`config.mk`:
```
export PLATFORM = ihp-sg13g2
export DESIGN_NAME = sevenseg_scan
export DESIGN_NICKNAME = d
export VERILOG_FILES = /design/src/rtl/sevenseg_scan.sv
export SDC_FILE = /design/constraint.sdc
export NUM_CORES = 1
export LEC_CHECK = 0
export BUFFER_PORTS_ARGS = -buffer_cell sg13g2_buf_2
export CORE_UTILIZATION = 55
export CTS_BUF_LIST = sg13g2_buf_8 sg13g2_buf_16
export DETAILED_ROUTE_END_ITERATION = 10
export PLACE_DENSITY = 0.87
export SYNTH_ARGS = -nofsm -noshare
export SYNTH_HDL_FRONTEND = slang
export SYNTH_SLANG_ARGS = --single-unit
export TNS_END_PERCENT = 50
```
`constraint.sdc`:
```
create_clock -name clk -period 1.7 [get_ports clk]
set_input_delay 0 -clock clk [delete_from_list [all_inputs] [get_ports clk]]
set_output_delay 0 -clock clk [all_outputs]
set_load 0.05 [all_outputs]
```
`src/rtl/sevenseg_scan.sv`:
```
// sevenseg_scan
//   Time-multiplexed seven-segment display controller. A single BCD decoder
//   is shared across DIGITS common-anode digits. A slot counter (cnt) and a
//   digit index (idx) scan the digits. New values are double-buffered and
//   only become visible at a frame boundary, so a half-old, half-new frame
//   is never displayed.
//
// Ports
//   clk        system clock, rising edge
//   reset      synchronous active-high reset
//   en         scan enable; low freezes cnt/idx and blanks all anodes
//   data_in    4*DIGITS BCD digits, nibble 0 is least significant
//   load       one-cycle strobe capturing data_in into the pending buffer
//   lz_blank   enables leading-zero suppression (sampled live)
//   seg_out    registered segments {G,F,E,D,C,B,A}, active-high
//   anode_out  registered anode enables, active-low, at most one low
//   pending    high while a loaded value waits for a frame boundary
//   frame_done one-cycle pulse after each completed frame
module sevenseg_scan #(
  parameter int DIGITS   = 4,
  parameter int PRESCALE = 50000,
  parameter int GHOST    = 500
) (
  input  logic                  clk,
  input  logic                  reset,
  input  logic                  en,
  input  logic [4*DIGITS-1:0]   data_in,
  input  logic                  load,
  input  logic                  lz_blank,
  output logic [6:0]            seg_out,
  output logic [DIGITS-1:0]     anode_out,
  output logic                  pending,
  output logic                  frame_done
);

  localparam int CNT_W = $clog2(PRESCALE);
  localparam int IDX_W = (DIGITS > 1) ? $clog2(DIGITS) : 1;

  localparam logic [CNT_W-1:0] CNT_LAST  = CNT_W'(PRESCALE - 1);
  localparam logic [CNT_W-1:0] GHOST_CNT = CNT_W'(GHOST);
  localparam logic [IDX_W-1:0] IDX_LAST  = IDX_W'(DIGITS - 1);

  logic [CNT_W-1:0]    cnt;
  logic [IDX_W-1:0]    idx;
  logic [4*DIGITS-1:0] active;
  logic [4*DIGITS-1:0] pend_data;
  logic                pend_valid;

  logic                boundary;
  logic [DIGITS-1:0]   suppressed;
  logic [3:0]          cur_digit;
  logic [DIGITS-1:0]   cur_anode;

  // Shared BCD decoder; codes above 9 light nothing.
  function automatic logic [6:0] sevenseg(input logic [3:0] bcd);
    case (bcd)
      4'd0:    return 7'b0111111;
      4'd1:    return 7'b0000110;
      4'd2:    return 7'b1011011;
      4'd3:    return 7'b1001111;
      4'd4:    return 7'b1100110;
      4'd5:    return 7'b1101101;
      4'd6:    return 7'b1111101;
      4'd7:    return 7'b0000111;
      4'd8:    return 7'b1111111;
      4'd9:    return 7'b1101111;
      default: return 7'b0000000;
    endcase
  endfunction

  assign boundary = en && (cnt == CNT_LAST) && (idx == IDX_LAST);
  assign pending  = pend_valid;

  // Digit k is suppressed when it and every more significant digit are zero.
  // Scanning from the top keeps a running "all zero so far" flag; digit 0 is
  // never suppressed so a zero value still shows one "0".
  always_comb begin : lz_logic
    logic zero_above;
    // NOTE: every variable assigned here gets a default first, so no path
    // leaves it unassigned and no latch is inferred.
    zero_above = 1'b1;
    suppressed = '0;
    for (int k = DIGITS - 1; k >= 1; k--) begin
      zero_above    = zero_above && (active[4*k +: 4] == 4'd0);
      suppressed[k] = lz_blank && zero_above;
    end
  end

  always_comb begin
    cur_digit = active[4*idx +: 4];
    cur_anode = '1;
    // The ghost window blanks every anode at the start of a slot so the
    // previous digit's segments never flash on the next anode.
    if (en && (cnt >= GHOST_CNT) && !suppressed[idx]) begin
      cur_anode = ~(DIGITS'(1) << idx);
    end
  end

  always_ff @(posedge clk) begin
    if (reset) begin
      cnt        <= '0;
      idx        <= '0;
      active     <= '0;
      pend_data  <= '0;
      pend_valid <= 1'b0;
      seg_out    <= 7'b0;
      anode_out  <= '1;
      frame_done <= 1'b0;
    end else begin
      // NOTE: state is updated with non-blocking assignments so every
      // right-hand side below sees the pre-edge values of cnt, idx, active.
      if (en) begin
        if (cnt == CNT_LAST) begin
          cnt <= '0;
          idx <= (idx == IDX_LAST) ? '0 : idx + 1'b1;
        end else begin
          cnt <= cnt + 1'b1;
        end
      end

      // A load on a boundary edge still lets the older pending value land
      // now; the new value stays pending for the following boundary.
      if (boundary && pend_valid) begin
        active <= pend_data;
      end

      if (load) begin
        pend_data  <= data_in;
        pend_valid <= 1'b1;
      end else if (boundary) begin
        pend_valid <= 1'b0;
      end

      seg_out    <= sevenseg(cur_digit);
      anode_out  <= cur_anode;
      frame_done <= boundary;
    end
  end

endmodule

```
`ihp-sg13g2_excerpts/config.mk`:
```
# From ihp-sg13g2/config.mk (excerpt)
# The design's config.mk overrides what is set with ?=.
export DONT_USE_CELLS += \
sg13g2_lgcp_1 \
sg13g2_sighold \
sg13g2_slgcp_1 \
sg13g2_dfrbp_2
export IO_PLACER_V ?= Metal2
export IO_PLACER_H ?= Metal3
export CORE_MARGIN ?= 17.5
export PLACE_DENSITY ?= 0.65
export MIN_ROUTING_LAYER    ?= Metal2
export MAX_ROUTING_LAYER    ?= Metal5
```
`ihp-sg13g2_excerpts/tech.lef`:
```
# From ihp-sg13g2/lef/sg13g2_tech.lef (excerpt)
LAYER Metal2
  TYPE ROUTING ;
  DIRECTION VERTICAL ;
  PITCH 0.48 ;
  WIDTH 0.20 ;
END Metal2
LAYER Metal3
  TYPE ROUTING ;
  DIRECTION HORIZONTAL ;
  PITCH 0.42 ;
  WIDTH 0.20 ;
END Metal3
LAYER Metal4
  TYPE ROUTING ;
  DIRECTION VERTICAL ;
  PITCH 0.48 ;
  WIDTH 0.20 ;
END Metal4
LAYER Metal5
  TYPE ROUTING ;
  DIRECTION HORIZONTAL ;
  PITCH 0.42 ;
  WIDTH 0.20 ;
END Metal5
# From ihp-sg13g2/lef/sg13g2_stdcell.lef (excerpt)
SITE CoreSite
  CLASS CORE ;
  SIZE 0.48 BY 3.78 ;
END CoreSite
```
`ihp-sg13g2_excerpts/setRC.tcl`:
```
# From ihp-sg13g2/setRC.tcl (excerpt)
# kohm/um and pF/um, for estimates until the routed wires are extracted.
set_layer_rc -layer Metal2 -resistance 2.53519E-03 -capacitance 1.69121E-04
set_layer_rc -layer Metal3 -resistance 1.54329E-03 -capacitance 1.82832E-04
set_layer_rc -layer Metal4 -resistance 6.31424E-04 -capacitance 1.66454E-04
set_layer_rc -layer Metal5 -resistance 6.84051E-04 -capacitance 8.57431E-05
set_wire_rc -signal -resistance 2.07259E-03 -capacitance 1.73072E-04
set_wire_rc -clock -resistance 2.48603E-03 -capacitance 1.44812E-04
```
`ihp-sg13g2_excerpts/cells.lib`:
```
/* Parts of the Liberty data used for synthesis and timing (excerpt, values as in the source). It
   holds, for a selection of cell families, the type with the most instances after synthesis of the
   first run. Some cells of the worst setup path after layout of the first run are included. Delay
   tables are given for some arcs of that path, cut to the rows and columns near its slews and
   loads. Where several tables fit an arc's edges, the slowest sets its delay; tables that set no
   delay on this path are left out. Further tables are examples, with their first few index points
   only. Other cells, attributes and tables are omitted. */
/* ihp-sg13g2/lib/sg13g2_stdcell_typ_1p20V_25C.lib */
library (sg13g2_stdcell_typ_1p20V_25C) {
  delay_model : table_lookup;
  capacitive_load_unit (1,pf);
  leakage_power_unit : "1pW";
  time_unit : "1ns";
  voltage_unit : "1V";
  nom_temperature : 25;
  nom_voltage : 1.2;
  operating_conditions (sg13g2_stdcell_typ_1p20V_25C) {
    process : 1;
    temperature : 25;
    voltage : 1.2;
  }
  lu_table_template (TIMING_DELAY_7x7ds1) {
    variable_1 : input_net_transition;
    variable_2 : total_output_net_capacitance;
  }
  power_lut_template (passive_POWER_7x1ds1) {
    variable_1 : input_transition_time;
  }
  cell (sg13g2_a21oi_1) {
    area : 9.072;
    cell_leakage_power : 114.477;
    pin (Y) {
      direction : "output";
      function : "!((A1*A2)+B1)";
    }
    pin (A1) {
      direction : "input";
      capacitance : 0.00301392;
    }
    pin (A2) {
      direction : "input";
      capacitance : 0.00304949;
    }
    pin (B1) {
      direction : "input";
      capacitance : 0.00287829;
    }
  }
  cell (sg13g2_and2_1) {
    area : 9.072;
    pin (X) {
      direction : "output";
      function : "(A*B)";
      timing () {
        related_pin : "B";
        timing_sense : positive_unate;
        timing_type : combinational;
        cell_rise (TIMING_DELAY_7x7ds1) {
          index_1 ("0.0966, 0.174");
          index_2 ("0.001, 0.0234, 0.039");
          values ( \
            "0.101782, 0.171414, 0.21506", \
            "0.12286, 0.19369, 0.237393" \
          );
        }
      }
    }
    pin (A) {
      direction : "input";
      capacitance : 0.00254256;
    }
    pin (B) {
      direction : "input";
      capacitance : 0.00253612;
    }
  }
  cell (sg13g2_buf_1) {
    area : 7.2576;
    cell_leakage_power : 110.317;
    pin (X) {
      direction : "output";
      function : "A";
    }
    pin (A) {
      direction : "input";
      capacitance : 0.00226339;
    }
  }
  cell (sg13g2_buf_2) {
    area : 9.072;
    pin (X) {
      direction : "output";
      function : "A";
      timing () {
        related_pin : "A";
        timing_sense : positive_unate;
        timing_type : combinational;
        cell_fall (TIMING_DELAY_7x7ds1) {
          index_1 ("0.174, 0.3294");
          index_2 ("0.001, 0.0468");
          values ( \
            "0.121182, 0.185907", \
            "0.154834, 0.224317" \
          );
        }
      }
    }
    pin (A) {
      direction : "input";
      capacitance : 0.00261926;
    }
  }
  cell (sg13g2_dfrbpq_1) {
    area : 48.9888;
    cell_leakage_power : 510.516;
    pin (Q) {
      direction : "output";
      function : "IQ";
    }
    pin (CLK) {
      direction : "input";
      capacitance : 0.00276968;
      internal_power () {
        rise_power (passive_POWER_7x1ds1) {
          index_1 ("0.0186, 0.0966");
          values ( \
            "0.0110468, 0.0106605" \
          );
        }
      }
    }
    pin (D) {
      direction : "input";
      capacitance : 0.00141962;
    }
    pin (RESET_B) {
      direction : "input";
      capacitance : 0.00508666;
    }
    ff (IQ,IQN) {
      clear : "RESET_B'";
      clocked_on : "CLK";
      next_state : "D";
    }
  }
  cell (sg13g2_mux2_1) {
    area : 18.144;
    pin (X) {
      direction : "output";
      function : "(!S*A0)+(S*A1)";
      timing () {
        related_pin : "S";
        timing_sense : negative_unate;
        timing_type : combinational;
        when : "(A0 * !A1)";
        cell_rise (TIMING_DELAY_7x7ds1) {
          index_1 ("0.0186, 0.0966");
          index_2 ("0.001, 0.0234");
          values ( \
            "0.115562, 0.184804", \
            "0.148863, 0.218209" \
          );
        }
      }
    }
    pin (A0) {
      direction : "input";
      capacitance : 0.00278055;
    }
    pin (A1) {
      direction : "input";
      capacitance : 0.00288461;
    }
    pin (S) {
      direction : "input";
      capacitance : 0.00505031;
    }
  }
  cell (sg13g2_nand2_1) {
    area : 7.2576;
    cell_leakage_power : 81.2456;
    pin (Y) {
      direction : "output";
      function : "!(A*B)";
    }
    pin (A) {
      direction : "input";
      capacitance : 0.00288593;
    }
    pin (B) {
      direction : "input";
      capacitance : 0.00297812;
    }
  }
  cell (sg13g2_nand4_1) {
    area : 10.8864;
    pin (Y) {
      direction : "output";
      function : "!(A*B*C*D)";
      timing () {
        related_pin : "B";
        timing_sense : negative_unate;
        timing_type : combinational;
        cell_fall (TIMING_DELAY_7x7ds1) {
          index_1 ("0.0966, 0.174, 0.3294");
          index_2 ("0.001, 0.0234");
          values ( \
            "0.0971045, 0.281225", \
            "0.115536, 0.311595", \
            "0.142168, 0.366828" \
          );
        }
      }
    }
    pin (A) {
      direction : "input";
      capacitance : 0.00287103;
    }
    pin (B) {
      direction : "input";
      capacitance : 0.00301034;
    }
    pin (C) {
      direction : "input";
      capacitance : 0.00302907;
    }
    pin (D) {
      direction : "input";
      capacitance : 0.00299934;
    }
  }
  cell (sg13g2_nor2_1) {
    area : 7.2576;
    cell_leakage_power : 82.9235;
    pin (Y) {
      direction : "output";
      function : "!(A+B)";
    }
    pin (A) {
      direction : "input";
      capacitance : 0.00304068;
    }
    pin (B) {
      direction : "input";
      capacitance : 0.00291906;
    }
  }
  cell (sg13g2_nor2b_1) {
    area : 9.072;
    pin (Y) {
      direction : "output";
      function : "!(A+!B_N)";
      timing () {
        related_pin : "B_N";
        timing_sense : positive_unate;
        timing_type : combinational;
        cell_rise (TIMING_DELAY_7x7ds1) {
          index_1 ("0.0186, 0.0966");
          index_2 ("0.001, 0.0234, 0.039");
          values ( \
            "0.0718906, 0.203199, 0.292994", \
            "0.105429, 0.236985, 0.327056" \
          );
        }
      }
    }
    pin (A) {
      direction : "input";
      capacitance : 0.00292348;
    }
    pin (B_N) {
      direction : "input";
      capacitance : 0.00226593;
    }
  }
}
```
# Word-level counts from Yosys, hierarchy flattened
# Memory sizes are Yosys's and may differ from the RTL's. A register that Yosys moved wholly into a read port is not among the register bits.
# Cells that the tools add are included.
[classes]
order_cmp = 2
reduce_logical = 17
n_shift = 2
bitwise_logic = 2
n_eq_ne = 2
mux = 6
addsub = 2
[op_table]
columns = ["op", "n"]
rows = [
  ["16-bit by 1-bit adder with 16-bit output (second input constant)", 1],
  ["16-bit == test (second input constant)", 1],
  ["16-bit by 9-bit greater-or-equal comparator with 1-bit output (second input constant)", 1],
  ["16-bit 2-to-1 mux", 1],
  ["16-bit by 5-bit indexed part select with 4-bit output", 1],
  ["4-bit logical NOT", 3],
  ["1-bit logical AND", 10],
  ["4-bit NOT", 1],
  ["1-bit by 2-bit << shifter with 4-bit output (first input constant)", 1],
  ["2-bit by 3-bit < comparator with 1-bit output (second input constant)", 1],
  ["1-bit 2-to-1 mux", 3],
  ["2-bit by 1-bit adder with 2-bit output (second input constant)", 1],
  ["1-bit binary-select mux with 2-bit select", 1],
  ["2-bit == test (second input constant)", 1],
  ["2-bit 2-to-1 mux", 1],
  ["2-bit AND reduction", 1],
  ["2-bit nonzero test", 1],
  ["2-bit OR reduction", 1],
  ["1-bit logical NOT", 1],
  ["1-bit NOT", 1],
]
[word_totals]
in_bits = 21
mem_bits_ro = 112
n_memories = 1
output_inout_bits = 13
register_bits = 56
[memory_table]
columns = ["name", "depth", "word_bits", "read_ports", "rd_ports_with_merged_regs", "wr", "line", "rtl"]
rows = [
  ["(no name shown)", 16, 7, 1, 1, 0, "56", "case (bcd)"],
]

# Logic depth before layout (Yosys ltp)
# Gate-level depths: netlist of the first run.
[logic_depth]
ltp_word = 10
ltp_mapped = 8
mapped_depth_nobuf = 5

# Least setup slack after synthesis of the first run
# No wires, ideal clock.
[synth_timing]
kind = "reg2reg"
startpoint = "register cnt[10]"
endpoint = "register active[14]"
required_ns = 1.576
path_buffers = 2
setup_slack_ns = 0.393
stages_incl_launch_ff = 8
arrival_ns = 1.182
path_cell_list = "dfrbpq_1 or4_1 nor4_2 nand4_1 buf_4 buf_16 mux2_1 nor2b_1"
[synth_via]
elab_chain_len = 4
[synth_lines]
columns = ["item", "line", "rtl"]
rows = [
  ["from (decl)", "43", "logic [CNT_W-1:0] cnt;"],
  ["from (signal assigned)", "117", "cnt <= cnt + 1'b1;"],
  ["16-bit == test", "71", "assign boundary = en && (cnt == CNT_LAST) && (idx == IDX_LAST);"],
  ["1-bit logical AND (2 in a row)", "71", ""],
  ["1-bit logical AND", "123", "if (boundary && pend_valid) begin"],
  ["to (signal assigned)", "124", "active <= pend_data;"],
  ["to (decl)", "45", "logic [4*DIGITS-1:0] active;"],
]
# Every way passes these cells.
# A chain may end at the register's enable or synchronous reset.

# Final worst setup path of the first run
[layout_timing]
startpoint = "register cnt[2]"
endpoint = "register active[14]"
# Same word-level chain as after synthesis.

# Use of the excerpt's cells after synthesis of the first run
[synth_cells_by_type]
columns = ["cell_type", "n", "total_area_um2"]
rows = [
  ["dfrbpq_1", 63, 3086.3],
  ["nand2_1", 44, 319.3],
  ["a21oi_1", 24, 217.7],
  ["nor2_1", 22, 159.7],
  ["nor2b_1", 18, 163.3],
  ["buf_1", 13, 94.3],
  ["mux2_1", 10, 181.4],
  ["nand4_1", 3, 32.7],
  ["and2_1", 3, 27.2],
  ["other types (21)", 86, 1152.1],
  ["total", 286, 5434.1],
]

# Worst setup path after layout of the first run, arc by arc
# Loads are pin plus wire capacitance. Wire resistance can move a delay away from a plain table lookup.
[layout_path_start]
kind = "reg2reg"
launch_clock_arrival_ns = 0.2880
[layout_arcs]
columns = ["cell_type", "pins", "edges", "input_wire_delay_ns", "in_slew_ns", "fanout", "load_cap_pF", "cell_delay_ns"]
rows = [
  ["dfrbpq_1", "CLK->Q", "rise->rise", 0.0000, 0.0263, 3, 0.0172, 0.2071],
  ["and4_1", "D->X", "rise->rise", 0.0000, 0.0776, 4, 0.0222, 0.2394],
  ["and2_1", "B->X", "rise->rise", 0.0004, 0.1135, 7, 0.0325, 0.2016],
  ["nand4_1", "B->Y", "rise->fall", 0.0002, 0.1395, 3, 0.0193, 0.2631],
  ["buf_2", "A->X", "fall->fall", 0.0005, 0.2440, 7, 0.0406, 0.1937],
  ["mux2_1", "S->X", "fall->rise", 0.0003, 0.0794, 1, 0.0060, 0.1571],
  ["nor2b_1", "B_N->Y", "rise->rise", 0.0001, 0.0434, 1, 0.0051, 0.1067],
]
[layout_path_end]
arrival_ns = 1.6582
required_ns = 1.8561
setup_slack_ns = 0.1979

==> results of run 1 <==
registers in the layout (all words and copies together) (netlist names):
name,count
active,16
cnt,16
pend_data,16
seg_out,7
anode_out,4
idx,2
frame_done,1
pending,1
report_power, final:
part | switching (mW) | internal, mW
Combinational | 0.0744 | 0.0613
Sequential | 0.00990 | 2.03
Clock | 0.505 | 1.41
worst max-delay path by stage:
stage                     startpoint          to  depth (start not counted)
after floorplan              cnt[10]  active[14]                          7
after global placement        cnt[2]   active[3]                          6
after detailed placement      cnt[2]  active[11]                          6
after CTS                     cnt[2]  active[14]                          6
after global routing          cnt[2]  active[14]                          6
final                         cnt[2]  active[14]                          6
metrics by stage:
stage | utilization [%] | instance area, um^2 | setup slack, ps | total power, mW | cells
2_1_floorplan | - | 5880 | 393 | 2.11 | 348
3_3_place_gp | 66.0 | 6170 | 286 | 2.15 | 385
3_5_place_dp | 66.0 | 6170 | 217 | 2.15 | 385
4_1_cts | 78.0 | 7280 | 184 | 4.11 | 425
5_1_grt | 78.0 | 7280 | 77.0 | 4.20 | 425
6_report | 78.0 | 7280 | 198 | 4.08 | 425
layout make-up:
cell class | instances | area, um^2 | share of cell area [%]
flip-flops and latches | 63 | 3090 | 42.4
multi-input cells | 200 | 2150 | 29.5
repair buffers | 74 | 800 | 11.0
clock buffers | 17 | 749 | 10.3
tie cells | 63 | 457 | 6.28
inverters | 7 | 38.1 | 0.523
clock inverters | 1 | 5.44 | 0.0747
synthesized netlist by cell type (2+ instances only):
master     n
dfrbpq_1  63
nand2_1   44
a21oi_1   24
nor2_1    22
nor2b_1   18
buf_1     13
xnor2_1   11
mux2_1    10
nand3_1    9
nor4_1     9
xor2_1     8
inv_1      7
mux2_2     6
nand2b_1   6
o21ai_1    6
mux4_1     4
and2_1     3
nand3b_1   3
nand4_1    3
nor3_1     3
or2_1      3
a221oi_1   2
and4_1     2
cells by family after synthesis:
kind of cell / synth area share (%)
AOI/OAI and AO/OA: 5.74
muxes: 8.35
xor gates and xnor gates: 5.08
DFF: 56.8
buffers and inverters: 3.54
and+or+nand+nor: 20.4
other: 0.134
critical path, stage by stage, from the launching register on:
cell      delay (ps)
dfrbpq_1         210
and4_1           240
and2_1           200
nand4_1          260
buf_2            190
mux2_1           160
nor2b_1          110
layer usage:
layer	wire length, um	part of all wire [%]	vias to the layer above
Metal4	296	3.4	0
Metal5	0	0	-
Metal2	4900	57	988
Metal3	3460	40	53
Metal1	-	-	1245
layout by cell type (no fill, tap or decap), types with 11 or more instances in the layout:
| cell type | n |
|---|---|
| xnor2_1 | 11 |
| nand2_1 | 44 |
| tiehi | 63 |
| a21oi_1 | 24 |
| buf_1 | 17 |
| dlygate4sd3_1 | 22 |
| buf_16 | 16 |
| nor2b_1 | 18 |
| nor2_1 | 22 |
| buf_2 | 35 |
| dfrbpq_1 | 63 |
==> metrics.txt, run 1 <==
Core Area=9340 um^2; worst-margin pin slew=around 330 ps; worst skew pair latency=between 200 and 300 ps; DR pass1 iterations=4; Pwr per Cell Area=roughly 560 nW/um^2; top cells by area, synth=dfrbpq_1, nand2_1, a21oi_1; Die H=about 130 um; drt drc=0; fin crit period=roughly 1500 ps; crit path launch type=register; Cell Area, Synth=5430 um^2; gpl congestion=approximately 0.48; IO Count=34; drt wl/cell=~20 um; fin nets=between 400 and 500; gr usage total=under 10%; vias in the first global route=2380; final period utilization=88.4%; initial antenna violation count=0; hold endpoint=pend_data[15]; worst-case clock skew=6.06 ps; htree depth=4; PortBufs=33; vias per inst=roughly 5.4; number of antenna repair diodes=0; antenna viol nets, final=0; Post-DP HPWL=~6.1 mm; final hold violation count=0; leak pwr=188 nW; die area=roughly 18000 um^2; CP Capture Type=register; Post-Syn Area per Cell=19.0 um^2; RSZ-0062 raised after global routing=no; global route overflow=0; Setup violations, final=0; die width=between 100 and 150 um; filler cell count=around 360; global route hottest layer=Metal2; failing checks=max-fanout violations; WL final=between 8 and 9 mm; Crit path required time=approximately 1900 ps; Max-slew headroom=87.0%; worst hold slack=21.7 ps; global-route wire length before repair=14.6 mm; Tap Count=0; share of cells above drive strength 1=13.9%; area leader, netlist=dfrbpq_1; postcts setup bufs=0; Fin Setup TNS=0 ps; Hold Path Stages=4; WP data arrival=approximately 1700 ps; Initial Util=58.2%; max cap viols=0; Metal3 Use GR=roughly a tenth; worst-path fanout max=7; post-synthesis sequential area ratio=between 50% and 60%; Rows=25; status=complete, but fails checks; CTS tree=done; synth unique cells=30; cts-stage hold buffer count=22; ys flop type=dfrbpq_1; Cells after Synth=roughly 290; Layout area overhead=34.1%; CTS sink cnt=63; FF-to-FF path depth=6; VDD IR max=9310 uV; post-CTS sizing=0; reg2reg start=cnt[2]; vias post-DR=between 2000 and 2500; Worst Min Path Start=load; Synthesis Warnings=1; Clock Pin Slew Worst Setup and Hold Paths=~30 ps; R2R Path End=active[14]; largest net degree at the start of global routing=17; Metal2 Track Usage GR=19.9%; Synth top area share=a little under three fifths; Yosys reg bits=between 60 and 70; CTS max path bufs=2; Num CTS Buffers=17; Final Max Tran Viols=0; Starting DRT DRC Count=171; max frequency=about 670 MHz; Metal4 GRT Util=less than 1%; flop2flop setup slack=between 150 and 200 ps; Min-Delay Path Class=input pin to register; max-fanout violation count=1; clk root buf=buf_8; WS Path Type=register to register
Note: power is estimated with default switching activity, not from simulation.
==> inputs of run 2 (changes only) <==
--- a/config.mk
+++ b/config.mk
@@ -6,10 +6,12 @@
 export NUM_CORES = 1
 export LEC_CHECK = 0
 export BUFFER_PORTS_ARGS = -buffer_cell sg13g2_buf_2
-export CORE_UTILIZATION = 55
+export CELL_PAD_IN_SITES_DETAIL_PLACEMENT = 2
+export CELL_PAD_IN_SITES_GLOBAL_PLACEMENT = 2
+export CORE_UTILIZATION = 40
 export CTS_BUF_LIST = sg13g2_buf_8 sg13g2_buf_16
 export DETAILED_ROUTE_END_ITERATION = 10
-export PLACE_DENSITY = 0.87
+export PLACE_DENSITY = 0.89
 export SYNTH_ARGS = -nofsm -noshare
 export SYNTH_HDL_FRONTEND = slang
 export SYNTH_SLANG_ARGS = --single-unit
==> run 2 against run 1 <==
Effect of this change:
- largest power group unchanged
- first-iteration DRC count is 13% lower
- clock skew decreased by 2.6 ps
- largest cell class unchanged
- the flow still finishes with violations (max-fanout violations)
- non-clock buffer count grew 3
- critical endpoint is now active[3]
- setup slack lost 8.6 ps
- sequential power is essentially flat
==> metrics.txt, run 2 (synthesis gave the netlist of run 1 again) <==
status=complete, but fails checks; failing checks=max-fanout violations; Seq. cell area=3090 um^2 (unchanged); die area=23000 um^2 (+27%); Setup violations, final=0 (unchanged); global-route wire length before repair=17.7 mm (+22%); drt drc=0 (unchanged); most frequent cells in the layout=dfrbpq_1, tiehi, nand2_1, buf_2, a21oi_1; Post-DP HPWL=7.68 mm (+27%); max cap viols=0 (unchanged); drt wl/cell=25.6 um (+25%); Core Area=13200 um^2 (+41%); worst-case clock skew=3.42 ps (-2.63 ps); post-CTS sizing=0 (unchanged); CTS sink cnt=63 (unchanged); Num CTS Buffers=17 (unchanged); Starting DRT DRC Count=149 (-13%); WP data arrival=1670 ps (about the same); Crit path required time=1860 ps (about the same); Final Instance Area=7300 um^2 (+0.25%); RSZ-0062 raised after global routing=no; largest registers=active: 16 flops, cnt: 16 flops, pend_data: 16 flops; max frequency=662 MHz (-0.57%); CP Capture Type=register; Min-Delay Path Class=input pin to register; fin nets=450 (+0.67%); worst-path fanout max=7 (unchanged); share of cells above drive strength 1=13.3% (-0.56 points); worst skew pair latency=290 ps (about the same); Clock Pin Slew Worst Setup and Hold Paths=30 ps (about the same); htree depth=4 (unchanged); DR pass1 iterations=5 (+1); number of antenna repair diodes=0 (unchanged); clk root buf=buf_8; Fin Setup TNS=0 ps (unchanged); CTS max path bufs=2 (unchanged); largest net degree at the start of global routing=17 (unchanged); global route overflow=0 (unchanged); WL final=10.9 mm (+26%); Final Max Tran Viols=0 (unchanged); final hold violation count=0 (unchanged); gpl congestion=0.476 (-1.7%); Tap Count=0 (unchanged); Multi-input gate area=2150 um^2 (unchanged); worst-margin pin slew=348 ps (+21.5 ps); max-fanout violation count=1 (unchanged); initial antenna violation count=0 (unchanged); leak pwr=409 nW (+120%); WS Path Type=register to register; Max-slew headroom=86.1% (-0.86 points); CTS tree=done; crit path launch type=register; vias per inst=5.32 (-1.1%); vias in the first global route=2562 (+7.6%); Initial Util=41.3% (-17 points); final period utilization=88.9% (+0.51 points); postcts setup bufs=0 (unchanged); Layout area overhead=34.4%; antenna viol nets, final=0 (unchanged); Rows=30 (+20%); filler cell count=777 (+120%); vias post-DR=2276 (-0.44%); VDD IR max=7910 uV (-15%); IO Count=34 (unchanged); Placement Cell Area=6190 um^2 (+0.29%); fin crit period=1510 ps (+8.62 ps); die width=152 um (+13%); PortBufs=33 (unchanged); Pwr per Cell Area=563 nW/um^2 (+0.47%); gr usage total=6.98% (-0.37 points); Die H=152 um (+13%)
[run 2: worst paths after layout]
path            startpoint       endpoint  slack (ps)  cells after the start
max                cnt[10]      active[3]         190                      6
max reg2reg        cnt[10]      active[3]         190                      6
min                   load   pend_data[1]          40                      4
min reg2reg  pend_data[11]  pend_data[11]         300                      2
[run 2: worst max-delay path: stages (launching register included)]
cell and delay [ps]:
dfrbpq_1 200, or4_1 240, nor4_2 190, nand4_1 220, buf_1 220, mux2_1 190
nor2b_1 120
[run 2: repair_timing]
action                     CTS  global route
hold buffers                22             0
setup endpoints to repair    0             0
hold endpoints to repair    20             0
[run 2: per-stage QoR]
step           hold slack (ps)  setup WS, ps  utilization (%)  instances  power, mW
6_report                  41.6           189             55.4        428       4.11
3_3_place_gp               178           301             47.0        388       2.15
4_1_cts                   24.8           167             55.4        428       4.13
3_5_place_dp               182           246             47.0        388       2.16
2_1_floorplan              110           393                -        348       2.11
5_1_grt                   58.5          61.7             55.4        428       4.22
[run 2: final cells by class]
type	instances	area share (%)
multi-input combinational	200	29.4
sequential	63	42.3
tie	63	6.26
timing repair buffer	77	11.2
clock buffer	17	10.3
clock inverter	1	0.0745
inverter	7	0.522
[run 2: where the power goes]
part | switching (mW) | internal (mW)
combinational | 0.0777 | 0.0597
sequential | 0.0116 | 2.03
clock | 0.530 | 1.41
[run 2: metal layers]
| layer | GRT usage [%] | wire length, um |
|---|---|---|
| Metal2 | 20.2 | 6900 |
| Metal4 | 0.0789 | 105 |
| Metal5 | 0 | 13 |
| Metal3 | 9.08 | 3920 |
==> inputs of run 3 (changes only) <==
--- a/config.mk
+++ b/config.mk
@@ -8,9 +8,11 @@
 export BUFFER_PORTS_ARGS = -buffer_cell sg13g2_buf_2
 export CELL_PAD_IN_SITES_DETAIL_PLACEMENT = 2
 export CELL_PAD_IN_SITES_GLOBAL_PLACEMENT = 2
+export CORE_ASPECT_RATIO = 2
 export CORE_UTILIZATION = 40
 export CTS_BUF_LIST = sg13g2_buf_8 sg13g2_buf_16
 export DETAILED_ROUTE_END_ITERATION = 10
+export GPL_ROUTABILITY_DRIVEN = 0
 export PLACE_DENSITY = 0.89
 export SYNTH_ARGS = -nofsm -noshare
 export SYNTH_HDL_FRONTEND = slang
==> run 3 against run 2 <==
Effect of this change:
- the run still ends with max-fanout violations unresolved
- non-clock buffer count down 4
- count of clock-buffer cells in the layout unchanged
- utilization down 0.88 points
- global-route usage down 0.10 points
- largest cell class unchanged
- highest routed layer is now Metal4
==> metrics.txt, run 3 (synthesis gave the netlist of run 1 again) <==
status=complete, but fails checks; failing checks=max-fanout violations; Clock Pin Slew Worst Setup and Hold Paths=30 ps (about the same); die width=117 um (-23%); Post-DP HPWL=8.10 mm (+5.4%); Tap Count=0 (unchanged); VDD IR max=5850 uV (-26%); Rows=43 (+43%); FF-to-FF path depth=6 (unchanged); CTS sink cnt=63 (unchanged); Buf/Inv on CP=1 (unchanged); flop2flop setup slack=200 ps (about the same); Final Instance Area=7280 um^2 (-0.32%); max cap viols=0 (unchanged); vias post-DR=2276 (unchanged); worst skew pair latency=290 ps (about the same); Slowest-stage cell, CP=nand4_1; Die H=200 um (+32%); vias in the first global route=2472 (-3.5%); Starting DRT DRC Count=104 (-30%); Setup violations, final=0 (unchanged); htree depth=4 (unchanged); leak pwr=418 nW (+2.3%); Switching Fraction=14.8% (-0.22 points); drt drc=0 (unchanged); antenna viol nets, final=0 (unchanged); clk root buf=buf_8; WP data arrival=1660 ps (about the same); Crit path required time=1860 ps (about the same); fin util=54.6% (-0.88 points); Gate power share=3.3% (about the same); most frequent cells in the layout=dfrbpq_1, tiehi, nand2_1, buf_2, a21oi_1; cts-stage hold buffer count=21 (-4.5%); crit path launch type=register; CP delay by family, top=simple AND/OR/NAND/NOR gates; RSZ-0062 raised after global routing=no; largest net degree at the start of global routing=17 (unchanged); final hold violation count=0 (unchanged); sequential power share=49.7% (about the same); global-route wire length before repair=17.0 mm (-3.7%); R2R Path End=active[11]; Min-Delay Path Class=input pin to register; Design Power=4.10 mW (-0.29%); Initial Util=40.7% (-0.52 points); post-CTS sizing=0 (unchanged); final cell count without fillers=424 (-0.93%); Pwr per Cell Area=563 nW/um^2 (about the same); Core Area=13300 um^2 (+1.3%); switching pwr=609 uW (-1.7%); Layout area overhead=34.0%; Placed Cells=385 (-0.77%); final setup margin=197 ps (+8.01 ps); number of antenna repair diodes=0 (unchanged); Num CTS Buffers=17 (unchanged); WL final=10.7 mm (-2.1%); filler cell count=797 (+2.6%); worst-margin pin slew=344 ps (-4.64 ps); PortBufs=33 (unchanged); CTS tree=done; global route overflow=0 (unchanged); largest registers=active: 16 flops, cnt: 16 flops, pend_data: 16 flops; DR pass1 iterations=4 (-1); final period utilization=88.4% (-0.47 points); worst-case clock skew=5.56 ps (+2.13 ps); max frequency=665 MHz (+0.53%); worst-path fanout max=7 (unchanged); slowest stage delay, CP=270 ps (+30 ps); drt wl/cell=25.3 um (-1.2%); worst hold slack=18.4 ps (-23.2 ps); initial antenna violation count=0 (unchanged); vias per inst=5.37 (+0.94%); share of cells above drive strength 1=13.9% (+0.60 points); crit path from=cnt[10]; max-fanout violation count=1 (unchanged); Critical Path Stages=6 (unchanged); fin nets=446 (-0.89%); Max-slew headroom=86.3% (+0.19 points); Cell Chain, Critical Path=or4_1, nor4_2, nand4_1, buf_4, mux2_2, nor2b_1; Clk pwr share=47.0% (about the same); Final Max Tran Viols=0 (unchanged); die area=23500 um^2 (+2.2%); CP Capture Type=register; reg2reg start=cnt[10]; Worst Setup EP=active[11]; DP Worst Slack=228 ps (-17.4 ps); WS Path Type=register to register; CTS max path bufs=2 (unchanged); Fin Setup TNS=0 ps (unchanged); postcts setup bufs=0 (unchanged); gr usage total=6.88% (-0.10 points); IO Count=34 (unchanged); fin crit period=1500 ps (-8.02 ps); Placement Cell Area=6180 um^2 (-0.12%); Int Pwr=3.49 mW (about the same)
run 3: tightest hold or removal path, stage by stage:
cell	delay [ps]
buf_2	70
inv_1	90
nand2_1	60
a21oi_1	50
run 3: final cells by class:
cell class                 instances  area (um^2)  area share (%)
sequential                        63         3090            42.4
timing repair buffer              73          795            10.9
multi-input combinational        200         2150            29.5
clock buffer                      17          749            10.3
tie                               63          457            6.28
inverter                           7         38.1           0.523
clock inverter                     1         5.44          0.0748
run 3: worst min path at each step:
| stage | start | to | slack (ps) | cells past startpoint |
|---|---|---|---|---|
| 3_5_place_dp | data_in[11] | pend_data[11] | 190 | 3 |
| 2_1_floorplan | data_in[10] | pend_data[10] | 110 | 2 |
| 5_1_grt | load | pend_data[4] | 30 | 4 |
| 6_report | load | pend_data[4] | 20 | 4 |
| 3_3_place_gp | data_in[0] | pend_data[0] | 180 | 3 |
| 4_1_cts | load | pend_data[4] | 2 | 4 |
run 3: routing by layer:
layer / track usage (%) / wire length, um / vias to the layer above
Metal5: 0 / 0 / -
Metal3: 7.52 / 3260 / 28
Metal2: 22.0 / 7300 / 1002
Metal4: 0 / 148 / 0
Metal1: - / - / 1246
run 3: power by group through the flow:
stage	Clock [mW]	Combinational, mW	Sequential [mW]
floorplan	0	0.0490	2.06
global placement	0	0.0981	2.05
detailed placement	0	0.102	2.05
CTS	1.97	0.131	2.04
global route	2.02	0.150	2.04
finish	1.93	0.134	2.04
